## config.mk

```make
export PLATFORM = asap7
export DESIGN_NAME = in_port_packer
export DESIGN_NICKNAME = d
export VERILOG_FILES = /design/src/rtl/in_port_packer.sv
export SDC_FILE = /design/constraint.sdc
export NUM_CORES = 1
export LEC_CHECK = 0
export BUFFER_PORTS_ARGS = -buffer_cell BUFx3_ASAP7_75t_R
export CAP_MARGIN = 10
export CORE_ASPECT_RATIO = 0.7
export CORE_MARGIN = 0.5
export CORE_UTILIZATION = 40
export CORNER = TC
export DETAILED_ROUTE_END_ITERATION = 6
export GPL_ROUTABILITY_DRIVEN = 1
export GPL_TIMING_DRIVEN = 0
export PLACE_DENSITY_LB_ADDON = 0.25
export SETUP_SLACK_MARGIN = 30.0
export SLEW_MARGIN = 20
export SYNTH_ARGS = -nofsm -noshare
export SYNTH_HDL_FRONTEND = slang
export SYNTH_SLANG_ARGS = --single-unit
```

## constraint.sdc

```tcl
# times in ps, capacitances in fF
create_clock -name clock -period 340 [get_ports clock]
set_clock_uncertainty 15 [all_clocks]
set_input_delay 51 -clock clock [delete_from_list [all_inputs] [get_ports clock]]
set_output_delay 51 -clock clock [all_outputs]
set_load 1 [all_outputs]
```

## src/rtl/in_port_packer.sv

```systemverilog
// in_port_packer: packs PACK pixels of DSIZE bits (each zero-extended to a PSIZE slot)
// into one write-FIFO word. Words are tagged SOF/EOL/EOF and partial words are flushed
// at line or frame end. A sticky flag records any write issued into a full FIFO.
module in_port_packer #(
    parameter int unsigned DSIZE  = 24,
    parameter int unsigned PSIZE  = 32,
    parameter int unsigned PACK   = 4,
    parameter int unsigned FILL_W = 3
) (
    input  logic                    clock,
    input  logic                    rst_n,
    input  logic                    falign,
    input  logic                    lalign,
    input  logic                    ealign,
    input  logic                    idata_vld,
    input  logic [DSIZE-1:0]        idata,
    input  logic                    fifo_full,
    output logic                    wr_en,
    output logic [PACK*PSIZE-1:0]   wr_data,
    output logic                    wr_sof,
    output logic                    wr_eol,
    output logic                    wr_eof,
    output logic [FILL_W-1:0]       wr_fill,
    output logic                    overflow
);

    localparam int unsigned CntW  = (PACK > 1) ? $clog2(PACK) : 1;
    localparam int unsigned WordW = PACK * PSIZE;

    // Accumulation state for the word being assembled
    logic [CntW-1:0]   cnt_q, cnt_d;
    logic [WordW-1:0]  slots_q, slots_d;
    logic              sof_pending_q, sof_pending_d;
    logic              overflow_q, overflow_d;

    // Registered write-side outputs
    logic              wr_en_q, wr_en_d;
    logic [WordW-1:0]  wr_data_q, wr_data_d;
    logic              wr_sof_q, wr_sof_d;
    logic              wr_eol_q, wr_eol_d;
    logic              wr_eof_q, wr_eof_d;
    logic [FILL_W-1:0] wr_fill_q, wr_fill_d;

    // Per-cycle intermediates
    logic [PSIZE-1:0]  pix_ext;
    logic [CntW-1:0]   cnt_base;
    logic [WordW-1:0]  slots_base;
    logic [WordW-1:0]  word;
    logic [FILL_W-1:0] fill;
    logic              line_end;
    logic              sof_eff;
    logic              emit;

    assign pix_ext = PSIZE'(idata);

    // Next-state: fold in the incoming pixel, decide whether a word is emitted this edge
    always_comb begin
        cnt_d         = cnt_q;
        slots_d       = slots_q;
        sof_pending_d = sof_pending_q;
        overflow_d    = overflow_q | (wr_en_q & fifo_full);
        wr_en_d       = 1'b0;
        wr_data_d     = wr_data_q;
        wr_sof_d      = 1'b0;
        wr_eol_d      = 1'b0;
        wr_eof_d      = 1'b0;
        wr_fill_d     = '0;

        // falign restarts the frame: drop the partial word and treat this cycle as slot 0
        cnt_base   = falign ? '0 : cnt_q;
        slots_base = falign ? '0 : slots_q;
        sof_eff    = falign | sof_pending_q;
        // falign masks line/frame end strobes arriving in the same cycle
        line_end   = ~falign & (lalign | ealign);

        word = slots_base;
        if (idata_vld) begin
            word[int'(cnt_base) * PSIZE +: PSIZE] = pix_ext;
        end
        fill = FILL_W'(cnt_base) + FILL_W'(idata_vld);

        emit = (fill == FILL_W'(PACK)) || (line_end && (fill != '0));

        if (falign) begin
            sof_pending_d = 1'b1;
            overflow_d    = 1'b0;
        end

        if (emit) begin
            wr_en_d       = 1'b1;
            wr_data_d     = word;
            wr_fill_d     = fill;
            wr_sof_d      = sof_eff;
            wr_eol_d      = line_end;
            wr_eof_d      = line_end & ealign;
            sof_pending_d = 1'b0;
            // Emitted word leaves empty slots so unfilled lanes of the next flush read zero
            slots_d       = '0;
            cnt_d         = '0;
        end else begin
            slots_d = word;
            cnt_d   = CntW'(fill);
        end
    end

    // State register with synchronous active-low reset
    always_ff @(posedge clock) begin
        if (!rst_n) begin
            cnt_q         <= '0;
            slots_q       <= '0;
            sof_pending_q <= 1'b0;
            overflow_q    <= 1'b0;
            wr_en_q       <= 1'b0;
            wr_data_q     <= '0;
            wr_sof_q      <= 1'b0;
            wr_eol_q      <= 1'b0;
            wr_eof_q      <= 1'b0;
            wr_fill_q     <= '0;
        end else begin
            cnt_q         <= cnt_d;
            slots_q       <= slots_d;
            sof_pending_q <= sof_pending_d;
            overflow_q    <= overflow_d;
            wr_en_q       <= wr_en_d;
            wr_data_q     <= wr_data_d;
            wr_sof_q      <= wr_sof_d;
            wr_eol_q      <= wr_eol_d;
            wr_eof_q      <= wr_eof_d;
            wr_fill_q     <= wr_fill_d;
        end
    end

    assign wr_en    = wr_en_q;
    assign wr_data  = wr_data_q;
    assign wr_sof   = wr_sof_q;
    assign wr_eol   = wr_eol_q;
    assign wr_eof   = wr_eof_q;
    assign wr_fill  = wr_fill_q;
    assign overflow = overflow_q;

endmodule

```

# [Yosys cells after proc, flatten, opt, wreduce, memory -nomap -nowiden]
# Index checks and enable logic that the tools add are counted.
[totals] reg_bits=267 out_inout_bits=136 word_cells=34
[classes] addsub=2 eq_ne=1 shift=2 n_mux=5 n_bitwise=8 reduce_logical=6
[ops] cell="$mux W128" n=2
[ops] cell="$bwmux W128" n=1
[ops] cell="$shift A32 B34 Y128 const A" n=1
[ops] cell="$shiftx A32 B34 Y128" n=1
[ops] cell="$neg A7 Y34" n=1
[ops] cell="$reduce_or A2 Y1" n=2
[ops] cell="$add A2 B1 Y3" n=1
[ops] cell="$and A1 B1 Y1" n=3
[ops] cell="$eq A3 B3 Y1 const B" n=1
[ops] cell="$or A1 B1 Y1" n=3
[ops] cell="$reduce_bool A3 Y1" n=1
[ops] cell="$mux W2" n=1
[ops] cell="$not A1 Y1" n=2
[ops] cell="$reduce_and A2 Y1" n=1
[ops] cell="$logic_and A1 B1 Y1" n=1
[ops] cell="$logic_or A1 B1 Y1" n=1
[ops] cell="$mux W1" n=1

# [Logic depth before layout (Yosys ltp)]
# Gate-level depths: netlist of the first run.
[depth] word_depth=6 ltp_mapped=8 mapped_depth_nobuf=5

# [Worst setup path after synthesis of the first run]
# Ideal clock, no wire load.
[synth_timing] path_kind="flip-flop to flip-flop" start="register cnt_q[0]" end="register wr_data_q[51] (netlist: wr_data[51])" setup_ps=20.1 t_arrival_ps=239.4 t_required_ps=304.9 setup_slack_ps=65.5 path_stages_with_launch=7 n_path_buf=3 synth_period_minus_slack_ps=274.5 cell_sequence="DFFHQNx1 -> AO221x1 -> OA21x2 -> BUFx6f -> BUFx12f -> BUFx2 -> OA211x2"
[synth_between] elab_chain_len=5
[synth_lines] element="start, declared" line="31" text="logic [CntW-1:0] cnt_q, cnt_d;"
[synth_lines] element="start signal, assigned" line="120" text="cnt_q <= cnt_d;"
[synth_lines] element="$mux W2 *" line="70" text="cnt_base = falign ? '0 : cnt_q;"
[synth_lines] element="$neg A7 Y34 / $add A2 B1 Y3 (equally long branches)" line="78, 80"
[synth_lines] element="$shiftx A32 B34 Y128, or another cell as far along" line="78" text="word[int'(cnt_base) * PSIZE +: PSIZE] = pix_ext;"
[synth_lines] element="$bwmux W128 / $logic_and A1 B1 Y1 (equally long branches)" line="78, 82"
[synth_lines] element="$mux W128 / $logic_or A1 B1 Y1 (equally long branches)" line="77, 82"
[synth_lines] element="end signal, assigned" line="125" text="wr_data_q <= wr_data_d;"
[synth_lines] element="end, declared" line="38" text="logic [WordW-1:0] wr_data_q, wr_data_d;"
# Mark *: on every way between the ends. The rest lies on a longest branch, timed or not.
# A chain may end at the register's enable or synchronous reset.

# [Worst setup path after layout of the first run]
[layout_timing] start="register cnt_q[0]" end="register wr_data_q[49] (netlist: wr_data[49])"
# The elaborated chain is that of the path after synthesis.

==> results.sh, run 1 <==
export IMPL_tightest_slew_ps=73.7
export IMPL_yosys_area_share_simple_pct=21.5
export IMPL_grt_pass1_wl_um=5650
export IMPL_via_count=11600
export IMPL_nets=1437
export IMPL_synth_ff_type="DFFHQNx1"
export IMPL_finalSetupViolations=0
export IMPL_io_pins=167
export IMPL_syn_area_per_cell_um2=0.133
export IMPL_synth_top_area_cell="DFFHQNx1"
export IMPL_die_h_um=17.7
export IMPL_first_pass_iters=4
export IMPL_syn_to_final_growth_pct=16.7
export IMPL_gr_total_overflow=0
export IMPL_die_area_um2=438
export IMPL_port_buffers=165
export IMPL_end_kind="register"
export IMPL_cts_root_buf="BUFx8"
export IMPL_clock_sinks=267
export IMPL_cts_made_buffers=15
export IMPL_fmax_mhz=3320
export IMPL_antenna_cells=0
export IMPL_finalCritPeriodShare_pct=88.6
export IMPL_report_final_slew_viol_count=0
export IMPL_crit_path_max_incr_delay_ps=76
export IMPL_synth_cell_types=25
export IMPL_dp_hpwl_um=2840
export IMPL_synth_top_cell_area_share_pct=49.1
export IMPL_async_flop_share_pct=0
export IMPL_clk_path_buf_depth=3
export IMPL_vias_per_cell=7.53
export IMPL_drt_iter0_markers=310
export IMPL_yosys_warnings=1
export IMPL_worstSetupPathType="register to register"
export IMPL_synth_xor_xnor_area_share_pct=0
export IMPL_synth_most_common_cell="DFFHQNx1"
export IMPL_synth_seq_area_share_pct=49.1
export IMPL_seqCellArea_um2=77.9
export IMPL_path_cells="INVx1 -> AND3x1 -> BUFx2 -> OR3x1 -> OAI21x1 -> OA211x2"
export IMPL_pwr_density_cell_nw_per_um2=10500
export IMPL_ant_nets=0
export IMPL_cts_tree="built"
export IMPL_critPathLaunchType="register"
export IMPL_wire_per_inst_um=2.50
export IMPL_worstSkewPairLatency_ps=87
export IMPL_ys_ff_latch=267
export IMPL_worst_ep_required_time_ps=400
export IMPL_synth_area_top_cells="DFFHQNx1 49%, NAND2x1 6.7%, AND3x1 6.0%, OA211x2 5.4%, OAI21x1 5.4%"
export IMPL_multi_input_area_um2=63.5
export IMPL_ir_drop_v=0.00402
export IMPL_drc=0
export IMPL_die_w_um=24.8
export IMPL_hp_class="input pin to register"
export IMPL_power_total_mw=1.95
export IMPL_cts_max_level=1
export IMPL_cp_slowest_cell="DFFHQNx2"
export IMPL_gp_congestion=0.575
export IMPL_cp_arrival_ps=361
export IMPL_nFillCells=2032
export IMPL_synth_comb_area_leader="simple AND/OR/NAND/NOR gates"
export IMPL_cp_max_fo=10
export IMPL_leakage_nw=178
export IMPL_timing_hold_violations_final=0
export IMPL_grt_max_degree=26
export IMPL_synth_compound_area_share_pct=18.5
export IMPL_max_cap_viol_count=0
export IMPL_critPathBufInv=2
export IMPL_drt_wl_total_um=3840
export IMPL_core_um2=391
export IMPL_postCtsSetupRepairBufs=0
export IMPL_grt_pass1_vias=10100
export IMPL_cp_top_family="flip-flops"
export IMPL_slew_headroom_pct=77.0
export IMPL_start_util_pct=40.5
export IMPL_synthAdderAreaFrac_pct=0
export IMPL_synth_net_count=1225
export IMPL_synthCells=1194
export IMPL_tns_ps=0
export IMPL_status="complete, no violations"
export IMPL_clk_pin_slew_ps=29
export IMPL_grt_setup_unrepaired="no"
export IMPL_netlist_area_um2=159
export IMPL_ys_top_cells_by_count="267 x DFFHQNx1, 174 x INVx1, 121 x NAND2x1"
export IMPL_row_count=61
export IMPL_min_period_ps=301
export IMPL_drive_gt1_share_pct=33.9
export IMPL_grt_usage_pct=10.4
[where the power goes]
group	total (mW)	switching [mW]	internal [mW]
clock	0.703	0.324	0.378
combinational	0.259	0.138	0.121
sequential	0.990	0.0180	0.972
total	1.95	0.480	1.47
[logic make-up (layout without fill, tap and decap cells)]
group | Yosys count | count (layout)
and+or+nand+nor | 383 | 383
buffers and inverters | 284 | 504
DFF | 267 | 267
AOI/OAI and AO/OA | 260 | 260
[tightest hold or removal path: cells and delay by family]
kind                   cells  cell delay, ps
buffers and inverters      3              51
AOI/OAI and AO/OA          1              22
[area by class of cell]
cell class | count | share of cell area (%)
Sequential cell | 267 | 42.1
Multi-Input combinational cell | 643 | 34.3
Timing Repair Buffer | 195 | 8.98
Buffer | 109 | 5.21
Inverter | 175 | 4.14
Clock buffer | 23 | 3.28
Tap cell | 122 | 1.92
Clock inverter | 2 | 0.118
[sequential cells by signal (all words and copies together), names as in the netlist, 2 cells and up]
signal	flops
cnt_q	2
slots_q	128
wr_data	128
wr_fill	3
[metrics by stage]
stage | worst slack [ps] | cell area, um^2 | hold slack (ps) | cells | util (%)
2_1_floorplan | 65.5 | 159 | 37.0 | 1194 | -
3_3_place_gp | 33.6 | 177 | 38.5 | 1481 | 45.1
3_5_place_dp | 32.7 | 177 | 38.5 | 1481 | 45.1
4_1_cts | 33.8 | 185 | 2.66 | 1536 | 47.3
5_1_grt | 32.6 | 185 | 0.127 | 1536 | 47.3
6_report | 38.9 | 185 | 1.37 | 1536 | 47.3
[final timing paths]
check        depth (start not counted)            to         start  slack [ps]
max                                  6   wr_data[49]      cnt_q[0]          39
min                                  4        wr_eol        lalign           1
max reg2reg                          6   wr_data[49]      cnt_q[0]          39
min reg2reg                          1  slots_q[124]  slots_q[124]          39
[metal layers]
metal	global-route usage (%)	wire length (um)	share of wire [%]	up-vias
M1	-	-	-	4354
M2	27.8	1680	44	6319
M3	18.7	1640	43	769
M4	3.43	432	11	116
M5	1.29	85	2.2	2
M6	0	0	0	0
M7	0	0	0	-
[placed cells by master (no fill, tap or decap), types with 12 or more instances in the layout]
| cell type | n |
|---|---|
| AND3x1 | 108 |
| AO32x1 | 24 |
| AOI21x1 | 25 |
| BUFx16f | 12 |
| BUFx2 | 110 |
| BUFx3 | 183 |
| DFFHQNx1 | 265 |
| INVx1 | 174 |
| NAND2x1 | 121 |
| NOR2x1 | 35 |
| OA211x2 | 73 |
| OA21x2 | 59 |
| OAI21x1 | 73 |
| OR3x1 | 75 |
| OR4x1 | 27 |
[timing repair]
action                                  CTS  global route
endpoints found under the setup margin    0            82
endpoints found under the hold margin    31             0
resized for setup                         0             3
hold buffers                             30             0
Power figures use the tool's default switching activity.
==> run 2, diff against run 1 <==
--- a/config.mk
+++ b/config.mk
@@ -5,7 +5,7 @@
 export SDC_FILE = /design/constraint.sdc
 export NUM_CORES = 1
 export LEC_CHECK = 0
-export BUFFER_PORTS_ARGS = -buffer_cell BUFx3_ASAP7_75t_R
+export BUFFER_PORTS_ARGS = -buffer_cell BUFx2_ASAP7_75t_R
 export CAP_MARGIN = 10
 export CORE_ASPECT_RATIO = 0.7
 export CORE_MARGIN = 0.5
==> results.sh, run 2 (same netlist as run 1, synthesis figures left out) <==
export IMPL_status="complete, no violations"
export IMPL_hp_class="input pin to register"
export IMPL_final_common_cell="BUFx2"
export IMPL_fin_cells=1530
export IMPL_reg2reg_from="cnt_q[0]"
export IMPL_critPathLaunchType="register"
export IMPL_gp_congestion=0.576
export IMPL_start_util_pct=40.5
export IMPL_post_place_cells=1481
export IMPL_drt_iter0_markers=310
export IMPL_path_cells="INVx1 -> AND3x1 -> BUFx2 -> OR3x1 -> OAI21x1 -> OA211x2"
export IMPL_syn_to_final_growth_pct=14.4
export IMPL_hold_path_depth=3
export IMPL_slew_headroom_pct=76.4
export IMPL_vias_per_cell=7.40
export IMPL_max_cap_viol_count=0
export IMPL_leakage_nw=168
export IMPL_clk_pin_slew_ps=17
export IMPL_antenna_cells=0
export IMPL_placed_area_um2=174
export IMPL_groute_layer_m4_usage_pct=3.36
export IMPL_drt_wl_total_um=3810
export IMPL_via_count=11300
export IMPL_dp_hpwl_um=2810
export IMPL_worstSetupPathType="register to register"
export IMPL_min_period_ps=301
export IMPL_die_area_um2=438
export IMPL_cts_max_level=1
export IMPL_fmax_mhz=3320
export IMPL_fin_area_um2=182
export IMPL_cts_made_buffers=15
export IMPL_ant_nets=0
export IMPL_finalCritPeriodShare_pct=88.5
export IMPL_end_kind="register"
export IMPL_hold_end="slots_q[5]"
export IMPL_m3_wirelength_um=1600
export IMPL_m2Wirelength_um=1700
export IMPL_worst_ep_required_time_ps=399
export IMPL_tns_ps=0
export IMPL_report_final_slew_viol_count=0
export IMPL_grt_setup_unrepaired="no"
export IMPL_worstSkewPairLatency_ps=86
export IMPL_cp_slowest_cell="DFFHQNx2"
export IMPL_row_count=61
export IMPL_final_cell_mix="273 x BUFx2, 265 x DFFHQNx1, 174 x INVx1, 121 x NAND2x1, 108 x AND3x1"
export IMPL_tightest_slew_ps=75.6
export IMPL_clk_path_buf_depth=3
export IMPL_first_pass_iters=4
export IMPL_port_buffers=165
export IMPL_rr_worst_depth=6
export IMPL_grt_usage_pct=10.4
export IMPL_critPathBufInv=2
export IMPL_clock_sinks=267
export IMPL_cts_root_buf="BUFx8"
export IMPL_drc=0
export IMPL_wire_per_inst_um=2.49
export IMPL_grt_pass1_wl_um=5630
export IMPL_grt_max_degree=25
export IMPL_worst_hold_startpoint="idata[5]"
export IMPL_m3_usage_pct=17.8
export IMPL_cts_tree="built"
export IMPL_postCtsSetupRepairBufs=0
export IMPL_cp_top_family="flip-flops"
export IMPL_nets=1433
export IMPL_use_m2_pct=28.5
export IMPL_gr_total_overflow=0
export IMPL_r2r_slack_ps=39
export IMPL_crit_path_max_incr_delay_ps=76
export IMPL_io_pins=167
export IMPL_finish_utilization_pct=46.4
export IMPL_core_um2=391
export IMPL_timing_hold_violations_final=0
export IMPL_drive_gt1_share_pct=33.6
export IMPL_pwr_density_cell_nw_per_um2=10300
export IMPL_wl_m4_um=421
export IMPL_die_h_um=17.7
export IMPL_ir_drop_v=0.00438
export IMPL_cp_arrival_ps=360
export IMPL_die_w_um=24.8
export IMPL_rr_endpoint="wr_data[49]"
export IMPL_finalSetupViolations=0
export IMPL_cp_max_fo=10
export IMPL_top_usage_layer="M2"
export IMPL_grt_pass1_vias=9848
export IMPL_nFillCells=2048
-- run 2: cell types whose count changed in the layout (fill, tap and decap cells not counted) --
cell	change
BUFx3	-165
BUFx2	+163
BUFx10	-3
BUFx24	-1
-- run 2: worst max path at each step --
stage                   start      endpoint  slack, ps  cells after the start
floorplan            cnt_q[0]   wr_data[51]         65                      6
global placement    idata_vld   wr_data[10]         31                      8
detailed placement  idata_vld   wr_data[10]         29                      8
CTS                  cnt_q[0]  wr_data[103]         34                      6
global route         cnt_q[0]   wr_data[72]         33                      6
finish               cnt_q[0]   wr_data[49]         39                      6
-- run 2: repair_timing --
action / 4_1_cts / 5_1_grt
endpoints found under the setup margin: 0 / 73
hold buffers: 26 / 0
endpoints found under the hold margin: 25 / 0
resized for setup: 0 / 3
-- run 2: metrics by stage --
step	setup slack [ps]	power [mW]	hold slack [ps]
after floorplan	65.5	1.19	37.0
after global placement	31.5	1.26	38.6
after detailed placement	29.0	1.26	38.7
after CTS	33.7	1.88	0.0370
after global routing	32.6	1.91	0.0919
final	39.0	1.87	0.659
-- run 2: per-layer routing --
layer	part of all wire, %	vias to the layer above
M6	0	0
M7	0	-
M3	42	725
M4	11	127
M5	2.5	0
M1	-	4344
M2	45	6133
-- run 2: cell type report --
cell class                      instances  area, um^2  area share, %
Inverter                              175        7.67           4.22
Tap cell                              122        3.56           1.96
Clock buffer                           21        5.16           2.84
Sequential cell                       267        77.9           42.9
Clock inverter                          2       0.219          0.120
Buffer                                109        9.65           5.32
Timing Repair Buffer                  191        13.9           7.67
Multi-Input combinational cell        643        63.5           35.0
-- run 2: worst register-to-register path, stage delays in order, from the launching register on --
cell and delay [ps]:
DFFHQNx2 76, INVx1 27, AND3x1 49, BUFx2 44, OR3x1 26, OAI21x1 17, OA211x2 36
-- run 2: report_power, final --
part	leakage (nW)	switching, mW	total, mW	internal [mW]
Sequential	59.2	0.0178	0.990	0.973
Combinational	101	0.136	0.246	0.109
Clock	8.16	0.317	0.635	0.318
Total	168	0.471	1.87	1.40
==> run 3, diff against run 2 <==
--- a/config.mk
+++ b/config.mk
@@ -15,6 +15,7 @@
 export GPL_ROUTABILITY_DRIVEN = 1
 export GPL_TIMING_DRIVEN = 0
 export PLACE_DENSITY_LB_ADDON = 0.25
+export REMOVE_ABC_BUFFERS = 1
 export SETUP_SLACK_MARGIN = 30.0
 export SLEW_MARGIN = 20
 export SYNTH_ARGS = -nofsm -noshare
==> results.sh, run 3 (same netlist as run 1, synthesis figures left out) <==
export IMPL_finalSetupViolations=0
export IMPL_antenna_cells=0
export IMPL_crit_path_max_incr_delay_ps=44
export IMPL_timing_hold_violations_final=0
export IMPL_cts_tree="built"
export IMPL_max_cap_viol_count=0
export IMPL_worstSkewPairLatency_ps=84
export IMPL_drt_wl_total_um=3480
export IMPL_min_period_ps=317
export IMPL_seqPwrFrac_pct=50.3
export IMPL_hp_class="input pin to register"
export IMPL_io_pins=167
export IMPL_port_buffers=166
export IMPL_tightest_slew_ps=129
export IMPL_clk_pin_slew_ps=18
export IMPL_first_pass_iters=4
export IMPL_dp_slack_ps=-128
export IMPL_finalCritPeriodShare_pct=93.1
export IMPL_grt_pass1_wl_um=5260
export IMPL_nets=1412
export IMPL_report_final_slew_viol_count=0
export IMPL_pwr_density_cell_nw_per_um2=10500
export IMPL_drive_gt1_share_pct=33.3
export IMPL_wire_per_inst_um=2.30
export IMPL_ant_nets=0
export IMPL_grt_max_degree=75
export IMPL_final_cell_mix="265 x DFFHQNx1, 194 x BUFx2, 172 x INVx1, 120 x NAND2x1, 107 x AND3x1"
export IMPL_die_w_um=24.8
export IMPL_worstSetupPathType="input pin to register"
export IMPL_dp_hpwl_um=2100
export IMPL_critPathLaunchType="input pin"
export IMPL_fmax_mhz=3160
export IMPL_clock_sinks=267
export IMPL_grt_setup_unrepaired="yes"
export IMPL_power_frac_clock_pct=36.2
export IMPL_grt_usage_pct=9.35
export IMPL_row_count=61
export IMPL_status="complete, no violations"
export IMPL_cts_root_buf="BUFx8"
export IMPL_die_area_um2=438
export IMPL_final_common_cell="DFFHQNx1"
export IMPL_combPwrFrac_pct=13.5
export IMPL_end_kind="register"
export IMPL_syn_to_final_growth_pct=18.4
export IMPL_gp_congestion=0.520
export IMPL_cp_arrival_ps=370
export IMPL_switching_power_mw=0.476
export IMPL_cts_max_level=1
export IMPL_clk_path_buf_depth=3
export IMPL_power_total_mw=1.97
export IMPL_cp_slowest_cell="AO221x1"
export IMPL_cts_made_buffers=15
export IMPL_core_um2=391
export IMPL_leakage_nw=184
export IMPL_slew_headroom_pct=59.7
export IMPL_gr_total_overflow=0
export IMPL_final_setup_worst_slack_ps=23.3
export IMPL_internal_power_mw=1.49
export IMPL_cp_max_fo=30
export IMPL_worst_ep_required_time_ps=393
export IMPL_drt_iter0_markers=244
export IMPL_drc=0
export IMPL_vias_per_cell=7.23
export IMPL_tns_ps=0
export IMPL_die_h_um=17.7
export IMPL_via_count=10900
export IMPL_path_cells="BUFx4 -> BUFx16f -> AO221x1 -> OA21x2 -> BUFx6f -> BUFx16f -> BUFx12f -> BUFx12f -> BUFx10 -> NAND2x1 -> OA211x2"
export IMPL_start_util_pct=40.5
export IMPL_sw_frac_of_total_pct=24.2
export IMPL_ir_drop_v=0.00367
export IMPL_grt_pass1_vias=9833
## run 3: cell types whose count changed in the layout (fill, tap and decap cells not counted), sizes merged
| cell | before | now |
|---|---|---|
| OA21 | 59 | 60 |
| BUF | 321 | 301 |
## run 3: power by group through the flow
stage	Sequential, mW	Clock (mW)	Combinational (mW)
2_1_floorplan	1.02	0	0.148
3_3_place_gp	1.02	0	0.232
3_5_place_dp	1.02	0	0.235
4_1_cts	0.991	0.720	0.258
5_1_grt	0.989	0.746	0.280
6_report	0.989	0.712	0.266
## run 3: worst max-delay path: cells and delay by family
kind | cells | cell delay [ps]
compound gates | 3 | 100
simple gates | 1 | 10
buf+inv | 7 | 184
## run 3: what timing repair did
action / 4_1_cts / 5_1_grt
hold endpoints to repair: 40 / 0
gates cloned: 10 / 4
setup endpoints to repair: 237 / 111
hold buffers: 31 / 0
pin swaps: 8 / 10
gates resized for setup: 14 / 13
setup buffers: 17 / 13
## run 3: area by class of cell
class	instances	area [um^2]
clock buffer	23	6.21
tap	122	3.56
timing repair buffer	278	28.3
multi-input combinational	644	64.0
fill	1929	204
inverter	175	7.71
sequential	267	77.9
clock inverter	2	0.146
## run 3: per-stage QoR
step	instance area, um^2	util [%]	hold WS, ps	std cells
after CTS	186	47.4	2.06	1494
final	188	48.0	4.92	1511
after global placement	165	42.1	38.9	1373
after floorplan	149	-	37.3	1085
after global routing	188	48.0	1.11	1511
after detailed placement	173	44.3	38.7	1411
## run 3: metal layers
metal  routed length, um  GRT usage [%]  vias to the layer above  share of wire, %
M7                     0              0                        -                 0
M6                     0              0                        0                 0
M5                   108           1.71                        0               3.1
M4                   268           2.26                      116               7.7
M3                  1550           17.5                      561                44
M2                  1560           24.3                     5947                45
M1                     -              -                     4306                 -
## run 3: final timing paths
path / end / start / cells past startpoint / slack (ps)
max: wr_data[86] / falign / 11 / 23
min: overflow / fifo_full / 4 / 5
max reg2reg: wr_data[86] / cnt_q[0] / 9 / 29
min reg2reg: slots_q[126] / slots_q[126] / 1 / 39
